--- config.mk ---
export PLATFORM = ihp-sg13g2
export DESIGN_NAME = l2_victim_buffer
export DESIGN_NICKNAME = d
export VERILOG_FILES = /design/src/rtl/l2_victim_buffer.sv
export SDC_FILE = /design/constraint.sdc
export NUM_CORES = 1
export LEC_CHECK = 0
export BUFFER_PORTS_ARGS = -buffer_cell sg13g2_buf_4
export CAP_MARGIN = 20
export CORE_ASPECT_RATIO = 0.6
export CORE_MARGIN = 25
export CORE_UTILIZATION = 45
export DETAILED_ROUTE_END_ITERATION = 10
export GPL_ROUTABILITY_DRIVEN = 0
export GPL_TIMING_DRIVEN = 1
export PLACE_DENSITY = 0.76
export SKIP_LAST_GASP = 1
export SLEW_MARGIN = 20
export SYNTH_ARGS = -nofsm -noshare
export SYNTH_HDL_FRONTEND = slang
export SYNTH_SLANG_ARGS = --single-unit
export TNS_END_PERCENT = 1
--- constraint.sdc ---
create_clock -name clk -period 2.2 [get_ports clk]
set_input_delay 0.11 -clock clk [delete_from_list [all_inputs] [get_ports clk]]
set_output_delay 0.11 -clock clk [all_outputs]
set_load 0.1 [all_outputs]
--- src/rtl/l2_victim_buffer.sv ---
// Victim write buffer between L2 and memory: FIFO of dirty lines with coalescing.
// Optional read forwarding from buffered lines when L2_VICTIM_FWD_EN is defined.
module l2_victim_buffer #(
    parameter int DEPTH    = 4,
    parameter int s_offset = 5
) (
    input  logic         clk,
    input  logic         rst,
    input  logic         mem_read,
    input  logic         mem_write,
    input  logic [31:0]  mem_address,
    input  logic [255:0] mem_wdata,
    output logic [255:0] mem_rdata,
    output logic         mem_resp,
    output logic         pmem_read,
    output logic         pmem_write,
    output logic [31:0]  pmem_address,
    output logic [255:0] pmem_wdata,
    input  logic [255:0] pmem_rdata,
    input  logic         pmem_resp
);

    localparam int TAG_W = 32 - s_offset;
    localparam int PTR_W = (DEPTH > 1) ? $clog2(DEPTH) : 1;
    localparam int CNT_W = PTR_W + 1;

    typedef enum logic [1:0] {
        IDLE,
        RD_MEM,
        WR_MEM
    } state_t;

    state_t state, state_n;

    logic [DEPTH-1:0] valid;
    logic [TAG_W-1:0] tag_q  [DEPTH];
    logic [255:0]     data_q [DEPTH];
    logic [PTR_W-1:0] head, tail;
    logic [CNT_W-1:0] count;
    logic [TAG_W-1:0] rd_tag;

    logic [TAG_W-1:0] req_tag;
    logic             full;
    logic             w_hit;
    logic [PTR_W-1:0] w_idx;
    logic             head_conflict;
    logic             wr_ok;
    logic             wr_coal;
    logic             wr_alloc;
    logic             pop;
    logic             unused_bits;

    assign req_tag     = mem_address[31:s_offset];
    assign unused_bits = ^mem_address[s_offset-1:0];
    assign full        = (count == CNT_W'(DEPTH));

`ifdef L2_VICTIM_FWD_EN
    logic             r_hit;
    logic [PTR_W-1:0] r_idx;
`endif

    // Scan oldest to youngest so the last match seen is the youngest.
    always_comb begin
        logic [PTR_W-1:0] idx;
        idx           = head;
        w_hit         = 1'b0;
        w_idx         = '0;
        head_conflict = 1'b0;
`ifdef L2_VICTIM_FWD_EN
        r_hit         = 1'b0;
        r_idx         = '0;
`endif
        for (int i = 0; i < DEPTH; i++) begin
            idx = head + PTR_W'(i);
            if (valid[idx] && tag_q[idx] == req_tag) begin
`ifdef L2_VICTIM_FWD_EN
                r_hit = 1'b1;
                r_idx = idx;
`endif
                if (state == WR_MEM && idx == head) begin
                    head_conflict = 1'b1;
                end else begin
                    w_hit = 1'b1;
                    w_idx = idx;
                end
            end
        end
    end

    assign wr_ok    = (state == IDLE || state == WR_MEM) && mem_write
                      && !mem_read && !head_conflict;
    assign wr_coal  = wr_ok && w_hit;
    assign wr_alloc = wr_ok && !w_hit && !full;
    assign pop      = (state == WR_MEM) && pmem_resp;

    always_comb begin
        state_n      = state;
        mem_resp     = 1'b0;
        mem_rdata    = '0;
        pmem_read    = 1'b0;
        pmem_write   = 1'b0;
        pmem_address = '0;
        pmem_wdata   = '0;
        unique case (state)
            IDLE: begin
                if (mem_read) begin
`ifdef L2_VICTIM_FWD_EN
                    if (r_hit) begin
                        mem_resp  = 1'b1;
                        mem_rdata = data_q[r_idx];
                    end else begin
                        state_n = RD_MEM;
                    end
`else
                    // Without forwarding the buffer must be empty first.
                    if (count == '0) state_n = RD_MEM;
                    else             state_n = WR_MEM;
`endif
                end else begin
                    mem_resp = wr_coal || wr_alloc;
                    if (count != '0) state_n = WR_MEM;
                end
            end
            RD_MEM: begin
                pmem_read    = 1'b1;
                pmem_address = {rd_tag, {s_offset{1'b0}}};
                if (pmem_resp) begin
                    mem_resp  = 1'b1;
                    mem_rdata = pmem_rdata;
                    state_n   = IDLE;
                end
            end
            WR_MEM: begin
                pmem_write   = 1'b1;
                pmem_address = {tag_q[head], {s_offset{1'b0}}};
                pmem_wdata   = data_q[head];
                mem_resp     = wr_coal || wr_alloc;
                if (pmem_resp) state_n = IDLE;
            end
            default: state_n = IDLE;
        endcase
    end

    always_ff @(posedge clk) begin
        if (rst) begin
            state  <= IDLE;
            valid  <= '0;
            head   <= '0;
            tail   <= '0;
            count  <= '0;
            rd_tag <= '0;
        end else begin
            state <= state_n;
            if (state == IDLE && state_n == RD_MEM) rd_tag <= req_tag;
            if (wr_alloc) begin
                valid[tail] <= 1'b1;
                tail        <= tail + PTR_W'(1);
            end
            if (pop) begin
                valid[head] <= 1'b0;
                head        <= head + PTR_W'(1);
            end
            count <= count + CNT_W'(wr_alloc) - CNT_W'(pop);
        end
    end

    // Payload storage needs no reset; valid bits gate every use.
    always_ff @(posedge clk) begin
        if (wr_alloc) begin
            tag_q[tail]  <= req_tag;
            data_q[tail] <= mem_wdata;
        end else if (wr_coal) begin
            data_q[w_idx] <= mem_wdata;
        end
    end

endmodule

==> impl_metrics.env, run 1 <==
export IMPL_status="finished, violations left"
export IMPL_violations="fanout limit, setup timing"
export IMPL_final_max_slew_viol_count=0
export IMPL_grt_use_total=0.1230
export IMPL_final_fill_count=10450
export IMPL_r2r_slack_ns=-0.81
export IMPL_tap_cell_count=0
export IMPL_cp_arrival_ns=3.32
export IMPL_hold_path_startpoint="mem_address[9]"
export IMPL_viasPerCell=5.700
export IMPL_grt_pass1_vias=47420
export IMPL_cpPeakStageDelay_ns=0.25
export IMPL_max_vdd_ir_drop_v=0.01168
export IMPL_hpwl_um=235100
export IMPL_antenna_found_initial=5
export IMPL_synth_seq_cells=1174
export IMPL_metal3WireLength_um=144200
export IMPL_dpl_cell_count=6939
export IMPL_crit_type="reg2reg"
export IMPL_ff2ff_path_depth=19
export IMPL_grt_pass1_wl_um=408700
export IMPL_fp_coreArea_um2=238800
export IMPL_synth_warnings=1
export IMPL_rsz0062_at_grt="true"
export IMPL_worstMarginPinSlew_ns=0.4432
export IMPL_drv_fanout=1
export IMPL_overflow=0
export IMPL_seq_area_frac_synth=0.5323
export IMPL_die_area_um2=293200
export IMPL_worst_hold_path_endpoint="tag_q[1][4]$_DFFE_PP_"
export IMPL_cp_required_ns=2.50
export IMPL_clk_latency_ns=0.43
export IMPL_wl_per_cell_um=38.67
export IMPL_vias=42610
export IMPL_drcViolationCount=0
export IMPL_stdcell_area_um2=152000
export IMPL_portBuffers=1085
export IMPL_power_leakage_nw=6949
export IMPL_root_buffer="buf_16"
export IMPL_min_period_ns=3.014
export IMPL_drive_gt1_frac=0.2272
export IMPL_path_clk_slew_ns=0.03
export IMPL_dr_pass1_iters=7
export IMPL_top_layer_used="Metal5"
export IMPL_cp_top_family="buffers and inverters"
export IMPL_htree_levels=5
export IMPL_r2r_start="head[0]$_SDFFE_PP0P_"
export IMPL_final_cell_mix="mux2_1 (1,198), tiehi (1,174), dfrbpq_1 (1,173), buf_4 (1,151), buf_1 (535)"
export IMPL_cp_common_cell="buf_8"
export IMPL_crit_fanout=8
export IMPL_avgSynthCellArea_um2=25.51
export IMPL_end_kind="flop"
export IMPL_drt_iter0_drc=1923
export IMPL_period_share=1.370
export IMPL_fin_ws_ns=-0.8145
export IMPL_cts_buffers=196
export IMPL_num_rows=100
export IMPL_antenna_left=0
export IMPL_cp_buffers_inverters=8
export IMPL_dieHeight_um=429.6
export IMPL_cp_startpoint="head[0]$_SDFFE_PP0P_"
export IMPL_fmax_mhz=331.7
export IMPL_area_delta_synth_final_pct=40.64
export IMPL_ys_types=39
export IMPL_max_cap_viol_count=0
export IMPL_hold_slack_ns=0.1170
export IMPL_cts_sinks=1174
export IMPL_metal2_length_um=137300
export IMPL_layout_commonest_cell="mux2_1"
export IMPL_slew_headroom=0.8232
export IMPL_cts_tree="built"
export IMPL_hp_class="in2reg"
export IMPL_start_util=0.4525
export IMPL_hold_depth=4
export IMPL_power_density_nw_per_um2=586.0
export IMPL_syn_inst=4235
export IMPL_grt_max_degree=17
export IMPL_drt_wl_total_um=289100
export IMPL_diodes=0
export IMPL_setup_viol=1332
export IMPL_die_width_um=682.6
export IMPL_pin_count=1096
export IMPL_rr_endpoint="data_q[0][105]$_DFFE_PP_"
export IMPL_netlist_area_um2=108000
export IMPL_dpl_cell_area_um2=136600
export IMPL_slowest_stage="a221oi_1"
export IMPL_cts_buffer_depth=4
export IMPL_clock_skew_final_ns=0.01691
export IMPL_setup_worst_path_start_class="flop"
export IMPL_finalNonFillerCells=7475
export IMPL_wl_metal4_um=4973
export IMPL_report_final_hold_viol_count=0
export IMPL_crit_chain="buf_16 -> buf_8 -> buf_8 -> mux2_1 -> buf_1 -> a221oi_1 -> a21oi_1 -> nor4_2 -> and3_2 -> a22oi_1 -> nand2_2 -> nand4_1 -> o21ai_1 -> buf_1 -> nand2_2 -> buf_2 -> buf_8 -> buf_2 -> mux2_1"
export IMPL_total_power_w=0.08904
export IMPL_fin_nets=8012
-- worst reg2reg max path, stage by stage (launching register included) --
cell	delay, ns
dfrbpq_2	0.23
buf_16	0.11
buf_8	0.08
buf_8	0.08
mux2_1	0.18
buf_1	0.08
a221oi_1	0.25
a21oi_1	0.14
nor4_2	0.18
and3_2	0.18
a22oi_1	0.12
nand2_2	0.09
nand4_1	0.16
o21ai_1	0.20
buf_1	0.12
nand2_2	0.12
buf_2	0.15
buf_8	0.11
buf_2	0.14
mux2_1	0.17
-- layer usage --
metal / vias to the layer above / global-route usage
Metal5: - / 0.003814
Metal4: 56 / 0.001208
Metal3: 675 / 0.2250
Metal2: 20190 / 0.2646
Metal1: 21690 / -
-- cells in the mapped netlist, drive strengths merged --
master / number / share of area
mux2: 1199 / 0.20
dfrbpq: 1174 / 0.53
and2: 533 / 0.045
buf: 439 / 0.056
mux4: 321 / 0.11
nand2: 101 / 0.0068
xnor2: 84 / 0.011
nor2: 52 / 0.0035
inv: 48 / 0.0024
a21oi: 45 / 0.0038
a22oi: 37 / 0.0037
o21ai: 37 / 0.0031
nand2b: 22 / 0.0018
nor4: 20 / 0.0024
nand4: 19 / 0.0019
nor3: 18 / 0.0016
nand3: 17 / 0.0014
xor2: 17 / 0.0023
a221oi: 9 / 0.0012
a21o: 8 / 0.00094
and4: 8 / 0.0011
and3: 7 / 0.00082
nor2b: 7 / 0.00062
or2: 5 / 0.00042
or3: 3 / 0.00035
nand3b: 2 / 0.00024
or4: 1 / 0.00013
tiehi: 1 / 0.000067
tielo: 1 / 0.000067
-- final cells by class --
type                            instances  area, µm²  area share
Multi-Input combinational cell       2572      44290      0.2915
Inverter                               48      261.3    0.001719
Sequential cell                      1174      57510      0.3785
Timing Repair Buffer                 2292      31850      0.2096
Clock buffer                          209       9480     0.06239
Tie cell                             1179       8557     0.05631
Clock inverter                          1      7.258  0.00004776
-- flip-flops by register name, indices dropped and copies added (netlist names), named ones only --
signal	cells
rd_tag	27
head	2
state	2
tail	2
tag_q	108
data_q	1024
count	3
valid	4
-- timing repair --
item                                   in CTS  in global routing
gates resized for setup                    59                 48
setup buffers                              10                 26
hold buffers                              296                  0
endpoints found under the hold margin    1136                  0
setup endpoints to repair                1407               1520
pin swaps                                  19                 25
gates cloned                                0                  0
-- metrics by stage --
stage	worst slack, ns	utilization	TNS, ns
detailed placement	-1.015	0.5720	-1004.96
floorplan	-0.1212	-	-55.55
global placement	-0.9061	0.5720	-928.39
global route	-0.9915	0.6364	-1085.70
CTS	-0.7084	0.6335	-757.38
finish	-0.8145	0.6364	-853.95
-- worst max path at each step --
| stage | cells after the start | slack, ns | to |
|---|---|---|---|
| 2_1_floorplan | 19 | -0.12 | data_q[1][100]$_DFFE_PP_ |
| 3_3_place_gp | 18 | -0.91 | data_q[0][243]$_DFFE_PP_ |
| 3_5_place_dp | 18 | -1.01 | data_q[0][214]$_DFFE_PP_ |
| 4_1_cts | 21 | -0.71 | data_q[1][12]$_DFFE_PP_ |
| 5_1_grt | 18 | -0.99 | data_q[1][246]$_DFFE_PP_ |
| 6_report | 19 | -0.81 | data_q[0][105]$_DFFE_PP_ |
-- logic make-up after synthesis --
| group | synth area share |
|---|---|
| other | 0.0001343 |
| XOR/XNOR | 0.01357 |
| buffers and inverters | 0.05877 |
| multiplexers | 0.3146 |
| flip-flops | 0.5323 |
| AO/OA/AOI/OAI | 0.01275 |
| AND/OR/NAND/NOR | 0.06791 |
-- power breakdown --
group          internal, W  switching (W)
Clock               0.0138        0.00684
Combinational       0.0124         0.0148
Sequential          0.0385        0.00265
(Power assumes the default switching activity.)
==> inputs of run 2 (changes only) <==
--- a/config.mk
+++ b/config.mk
@@ -10,10 +10,12 @@
 export CORE_ASPECT_RATIO = 0.6
 export CORE_MARGIN = 25
 export CORE_UTILIZATION = 45
+export CTS_BUF_LIST = sg13g2_buf_4 sg13g2_buf_8 sg13g2_buf_16
 export DETAILED_ROUTE_END_ITERATION = 10
 export GPL_ROUTABILITY_DRIVEN = 0
 export GPL_TIMING_DRIVEN = 1
 export PLACE_DENSITY = 0.76
+export SETUP_SLACK_MARGIN = 0.02
 export SKIP_LAST_GASP = 1
 export SLEW_MARGIN = 20
 export SYNTH_ARGS = -nofsm -noshare
==> run 2 against run 1 <==
Against the previous run: the flow still finishes with violations (fanout limit, setup timing); clock power about the same; flip-flop and latch count unchanged; non-clock buffer count increased by 4; utilization is 0.058 points higher; design area about the same; critical path depth stayed put; via count grew 0.36%; sequential share of layout area barely moved; worst hold slack about the same; global-route usage about the same; largest power group unchanged; highest routed layer unchanged.
==> impl_metrics.env, run 2 (same netlist as run 1, synthesis figures left out) <==
export IMPL_drcViolationCount=0
export IMPL_final_max_slew_viol_count=0
export IMPL_rr_endpoint="data_q[0][105]$_DFFE_PP_"
export IMPL_die_width_um=682.6
export IMPL_drt_iter0_drc=1910
export IMPL_endpoint="data_q[0][105]$_DFFE_PP_"
export IMPL_pin_count=1096
export IMPL_period_share=1.380
export IMPL_r2r_start="head[0]$_SDFFE_PP0P_"
export IMPL_cp_arrival_ns=3.34
export IMPL_dpl_worst_slack_ns=-1.015
export IMPL_multi_input_area_um2=44290
export IMPL_max_cap_viol_count=0
export IMPL_fmax_mhz=329.3
export IMPL_grt_use_total=0.1231
export IMPL_crit_fanout=8
export IMPL_p_sw_frac=0.2730
export IMPL_wl_per_cell_um=38.69
export IMPL_grt_pass1_wl_um=408800
export IMPL_slowest_stage="a221oi_1"
export IMPL_cts_tree="built"
export IMPL_cp_buffers_inverters=8
export IMPL_setup_worst_path_start_class="flop"
export IMPL_power_density_nw_per_um2=585.8
export IMPL_drt_wl_total_um=289400
export IMPL_ff2ff_path_depth=19
export IMPL_cpPeakStageDelay_ns=0.27
export IMPL_final_fill_count=10430
export IMPL_clkPwrFrac=0.232
export IMPL_largest_reg_flops=1024
export IMPL_antenna_found_initial=5
export IMPL_totalNegativeSetupSlack_ns=-874.56
export IMPL_cp_depth=19
export IMPL_power_leakage_nw=6945
export IMPL_violations="fanout limit, setup timing"
export IMPL_worstMarginPinSlew_ns=0.4344
export IMPL_dr_pass1_iters=5
export IMPL_grt_max_degree=17
export IMPL_seq_area_um2=57510
export IMPL_hp_class="in2reg"
export IMPL_crit_type="reg2reg"
export IMPL_slew_headroom=0.8267
export IMPL_min_period_ns=3.037
export IMPL_drv_fanout=1
export IMPL_rsz0062_at_grt="true"
export IMPL_portBuffers=1085
export IMPL_die_area_um2=293200
export IMPL_dieHeight_um=429.6
export IMPL_fin_nets=8016
export IMPL_p_sw_w=0.02432
export IMPL_fp_coreArea_um2=238800
export IMPL_clk_latency_ns=0.43
export IMPL_htree_levels=5
export IMPL_num_rows=100
export IMPL_clock_skew_final_ns=0.01806
export IMPL_viasPerCell=5.717
export IMPL_top_regs="data_q (1024), tag_q (108), rd_tag (27)"
export IMPL_internal_power_w=0.06477
export IMPL_grt_pass1_vias=47430
export IMPL_hpwl_um=235100
export IMPL_antenna_left=0
export IMPL_setup_viol=1333
export IMPL_cts_sinks=1174
export IMPL_top_register="data_q"
export IMPL_cp_required_ns=2.50
export IMPL_overflow=0
export IMPL_layout_commonest_cell="mux2_1"
export IMPL_start_util=0.4525
export IMPL_cp_common_cell="buf_8"
export IMPL_final_cell_mix="mux2_1 (1,198), tiehi (1,174), dfrbpq_1 (1,173), buf_4 (1,153), buf_1 (539)"
export IMPL_drive_gt1_frac=0.2270
export IMPL_fin_ws_ns=-0.8368
export IMPL_cp_startpoint="head[0]$_SDFFE_PP0P_"
export IMPL_max_vdd_ir_drop_v=0.01171
export IMPL_cts_buffer_depth=4
export IMPL_path_clk_slew_ns=0.03
export IMPL_end_kind="flop"
export IMPL_area_delta_synth_final_pct=40.77
export IMPL_report_final_hold_viol_count=0
export IMPL_total_power_w=0.08910
export IMPL_root_buffer="buf_16"
export IMPL_r2r_slack_ns=-0.84
export IMPL_cp_top_family="buffers and inverters"
export IMPL_vias=42760
export IMPL_cts_buffers=196
export IMPL_status="finished, violations left"
export IMPL_sequentialPowerShare=0.462
export IMPL_crit_chain="buf_16 -> buf_8 -> buf_8 -> mux2_1 -> buf_1 -> a221oi_1 -> a21oi_1 -> nor4_2 -> and3_2 -> a22oi_1 -> nand2_2 -> nand4_1 -> o21ai_1 -> buf_1 -> nand2_2 -> buf_2 -> buf_8 -> buf_2 -> mux2_1"
export IMPL_p_comb_frac=0.306
export IMPL_tap_cell_count=0
run 2: power by group through the flow:
stage | sequential [W] | combinational (W) | clock (W)
floorplan | 0.0401 | 0.0189 | 0
global placement | 0.0410 | 0.0260 | 0
detailed placement | 0.0413 | 0.0263 | 0
CTS | 0.0411 | 0.0269 | 0.0207
global route | 0.0416 | 0.0286 | 0.0215
finish | 0.0411 | 0.0273 | 0.0207
run 2: how the worst min path moves through the flow:
stage / from / endpoint / slack (ns) / cells after the start
floorplan: mem_wdata[215] / data_q[1][215]$_DFFE_PP_ / 0.24 / 1
global placement: rd_tag[16]$_SDFFE_PP0P_ / rd_tag[16]$_SDFFE_PP0P_ / 0.29 / 2
detailed placement: rd_tag[11]$_SDFFE_PP0P_ / rd_tag[11]$_SDFFE_PP0P_ / 0.29 / 2
CTS: mem_address[9] / tag_q[1][4]$_DFFE_PP_ / 0.01 / 4
global route: mem_address[9] / tag_q[1][4]$_DFFE_PP_ / 0.04 / 4
finish: mem_address[9] / tag_q[1][4]$_DFFE_PP_ / 0.12 / 4
run 2: worst min-delay path, delay by kind of cell:
family,cells,cell delay [ns]
buf+inv,3,0.27
mux,1,0.12
run 2: stage by stage:
step / hold slack (ns) / utilization / instance area [µm²] / cells
final: 0.1167 / 0.6370 / 152100 / 7480
after global routing: 0.04365 / 0.6370 / 152100 / 7479
after CTS: 0.01035 / 0.6335 / 151300 / 7455
after detailed placement: 0.2917 / 0.5720 / 136600 / 6939
after global placement: 0.2869 / 0.5720 / 136600 / 6939
after floorplan: 0.2391 / - / 116600 / 5412
run 2: timing repair:
action                                  in CTS  in global routing
hold buffers                               296                  0
endpoints found under the setup margin    1416               1527
endpoints found under the hold margin     1136                  0
gates cloned                                 0                  0
setup buffers                               10                 31
gates resized for setup                     59                 52
pin swaps                                   19                 31
run 2: layer usage:
layer   share of wire  vias to the layer above  wire length (µm)  track usage
Metal5         0.0082                        -              2368     0.003596
Metal4          0.017                       53              4815     0.001194
Metal3           0.50                      714            144300       0.2252
Metal2           0.48                    20300            137900       0.2648
Metal1              -                    21700                 -            -
run 2: area by class of cell:
| cell class | instances | area share |
|---|---|---|
| clock inverters | 1 | 0.00004772 |
| clock buffers | 209 | 0.06233 |
| inverters | 48 | 0.001718 |
| multi-input cells | 2572 | 0.2912 |
| diodes | 1 | 0.00003579 |
| repair buffers | 2296 | 0.2103 |
| tie cells | 1179 | 0.05626 |
| flip-flops and latches | 1174 | 0.3781 |
==> inputs of run 3 (changes only) <==
--- a/config.mk
+++ b/config.mk
@@ -14,7 +14,7 @@
 export DETAILED_ROUTE_END_ITERATION = 10
 export GPL_ROUTABILITY_DRIVEN = 0
 export GPL_TIMING_DRIVEN = 1
-export PLACE_DENSITY = 0.76
+export PLACE_DENSITY_LB_ADDON = 0.08
 export SETUP_SLACK_MARGIN = 0.02
 export SKIP_LAST_GASP = 1
 export SLEW_MARGIN = 20
==> run 3 against run 2 <==
Against the previous run: the flow still finishes with violations (fanout limit, setup timing); register-to-register slack gained 0.07 ns; worst setup slack better by 0.074 ns; utilization grew 0.52 points; final cell count is 0.86% higher; clock power about the same; count of clock-buffer cells in the layout is the same; largest power group unchanged; combinational power is essentially flat; worst hold slack improved by 0.015 ns.
==> impl_metrics.env, run 3 (same netlist as run 1, synthesis figures left out) <==
export IMPL_rsz0062_at_grt="true"
export IMPL_final_fill_count=10900
export IMPL_top_register="data_q"
export IMPL_slew_headroom=0.8331
export IMPL_ff2ff_path_depth=21
export IMPL_dr_pass1_iters=5
export IMPL_cts_buffers=196
export IMPL_area_delta_synth_final_pct=41.91
export IMPL_endpoint="data_q[2][96]$_DFFE_PP_"
export IMPL_drt_wl_total_um=302600
export IMPL_report_final_hold_viol_count=0
export IMPL_r2r_start="head[0]$_SDFFE_PP0P_"
export IMPL_p_sw_w=0.02425
export IMPL_cp_arrival_ns=3.26
export IMPL_top_layer_used="Metal5"
export IMPL_min_period_ns=2.963
export IMPL_final_max_slew_viol_count=0
export IMPL_wl_metal4_um=4009
export IMPL_violations="fanout limit, setup timing"
export IMPL_dieHeight_um=429.6
export IMPL_r2r_slack_ns=-0.76
export IMPL_pin_count=1096
export IMPL_viasPerCell=5.612
export IMPL_dpl_cell_area_um2=137000
export IMPL_sequentialPowerShare=0.460
export IMPL_largest_reg_flops=1024
export IMPL_worstMarginPinSlew_ns=0.4185
export IMPL_clock_skew_final_ns=0.02444
export IMPL_crit_fanout=7
export IMPL_drive_gt1_frac=0.2321
export IMPL_top_regs="data_q (1024), tag_q (108), rd_tag (27)"
export IMPL_wl_per_cell_um=40.12
export IMPL_root_buffer="buf_16"
export IMPL_drt_iter0_drc=1743
export IMPL_grt_pass1_wl_um=420500
export IMPL_period_share=1.347
export IMPL_die_width_um=682.6
export IMPL_rr_endpoint="data_q[2][96]$_DFFE_PP_"
export IMPL_final_cell_mix="mux2_1 (1,197), tiehi (1,174), dfrbpq_1 (1,170), buf_4 (1,138), buf_1 (558)"
export IMPL_status="finished, violations left"
export IMPL_drcViolationCount=0
export IMPL_cpPeakStageDelay_ns=0.24
export IMPL_setup_worst_path_start_class="flop"
export IMPL_total_power_w=0.08925
export IMPL_max_cap_viol_count=0
export IMPL_vias=42330
export IMPL_drv_fanout=1
export IMPL_metal2_length_um=135800
export IMPL_htree_levels=5
export IMPL_crit_type="reg2reg"
export IMPL_num_rows=100
export IMPL_crit_chain="buf_16 -> buf_8 -> buf_8 -> mux4_1 -> nand2_1 -> and4_1 -> nand4_1 -> buf_2 -> nor4_2 -> buf_1 -> buf_1 -> and2_2 -> a21oi_1 -> xnor2_1 -> o21ai_1 -> nand3b_1 -> buf_8 -> buf_8 -> buf_8 -> buf_2 -> mux2_1"
export IMPL_fin_ws_ns=-0.7632
export IMPL_antenna_found_initial=7
export IMPL_start_util=0.4525
export IMPL_hp_class="in2reg"
export IMPL_cts_buffer_depth=4
export IMPL_overflow=0
export IMPL_grt_pass1_vias=47880
export IMPL_stdcell_area_um2=153300
export IMPL_path_clk_slew_ns=0.03
export IMPL_end_kind="flop"
export IMPL_max_vdd_ir_drop_v=0.01981
export IMPL_cp_top_family="buffers and inverters"
export IMPL_clkPwrFrac=0.232
export IMPL_die_area_um2=293200
export IMPL_grt_use_total=0.1290
export IMPL_hold_slack_ns=0.1315
export IMPL_fin_nets=8073
export IMPL_fmax_mhz=337.5
export IMPL_portBuffers=1085
export IMPL_cts_tree="built"
export IMPL_cp_buffers_inverters=10
export IMPL_clk_latency_ns=0.43
export IMPL_slowest_stage="dfrbpq_2"
export IMPL_cts_sinks=1174
export IMPL_cp_startpoint="head[0]$_SDFFE_PP0P_"
export IMPL_cp_required_ns=2.50
export IMPL_p_sw_frac=0.2717
export IMPL_hpwl_um=251900
export IMPL_p_comb_frac=0.308
export IMPL_power_density_nw_per_um2=582.1
export IMPL_cp_common_cell="buf_8"
export IMPL_power_leakage_nw=6788
export IMPL_tap_cell_count=0
export IMPL_utilization=0.6422
export IMPL_antenna_left=0
export IMPL_cp_depth=21
export IMPL_grt_max_degree=17
export IMPL_metal3WireLength_um=154000
export IMPL_layout_commonest_cell="mux2_1"
export IMPL_setup_viol=1287
export IMPL_internal_power_w=0.06499
export IMPL_fp_coreArea_um2=238800
-- run 3: cell types whose count changed in the layout (fill, tap and decap cells not counted), sizes merged --
cell         change
antennanp        +7
buf             +61
dlygate4sd3      -4
-- run 3: per-layer routing --
layer	GRT usage	vias to the layer above
Metal1	-	21810
Metal2	0.2562	19860
Metal3	0.2426	553
Metal4	0.002514	112
Metal5	0.01330	-
-- run 3: worst min path at each step --
stage	start	endpoint	cells past startpoint
6_report	mem_address[22]	tag_q[3][17]$_DFFE_PP_	4
5_1_grt	mem_address[22]	tag_q[3][17]$_DFFE_PP_	4
4_1_cts	mem_address[16]	tag_q[0][11]$_DFFE_PP_	4
3_5_place_dp	rd_tag[8]$_SDFFE_PP0P_	rd_tag[8]$_SDFFE_PP0P_	2
3_3_place_gp	rd_tag[16]$_SDFFE_PP0P_	rd_tag[16]$_SDFFE_PP0P_	2
2_1_floorplan	mem_wdata[215]	data_q[1][215]$_DFFE_PP_	1
-- run 3: cell type report --
cell class              count  area [µm²]  share of cell area
diodes                      8       43.55           0.0002840
clock buffers             209        9480             0.06183
inverters                  48       263.1            0.001716
flip-flops and latches   1174       57520              0.3751
tie cells                1179        8557             0.05580
clock inverters             1       7.258          0.00004733
multi-input cells        2572       44330              0.2891
repair buffers           2353       33130              0.2161
-- run 3: power by group through the flow --
stage / clock network, W / registers, W / logic [W]
final: 0.0207 / 0.0411 / 0.0275
after global routing: 0.0216 / 0.0416 / 0.0289
after CTS: 0.0208 / 0.0411 / 0.0273
after detailed placement: 0 / 0.0413 / 0.0264
after global placement: 0 / 0.0413 / 0.0263
after floorplan: 0 / 0.0401 / 0.0189
-- run 3: through the flow --
step	std cells	TNS, ns	setup WS (ns)
floorplan	5412	-55.55	-0.1212
global placement	6987	-982.23	-0.9856
detailed placement	6988	-931.38	-0.9012
CTS	7518	-753.52	-0.7230
global route	7541	-1006.64	-0.9231
finish	7544	-808.17	-0.7632
-- run 3: repair_timing --
action	in CTS	in global routing
pin swaps	33	28
cloned	0	0
resized for setup	142	79
endpoints found under the hold margin	1149	0
setup buffers	29	19
hold buffers	292	0
setup endpoints to repair	1410	1428
-- run 3: worst reg2reg max path, delay by kind of cell (launching register included) --
kind                   cells  stage delay, ns
AO/OA/AOI/OAI              2            0.23
XOR/XNOR                   1            0.13
buffers and inverters     10            1.01
flip-flops                 1            0.24
multiplexers               2            0.39
AND/OR/NAND/NOR            6            0.85
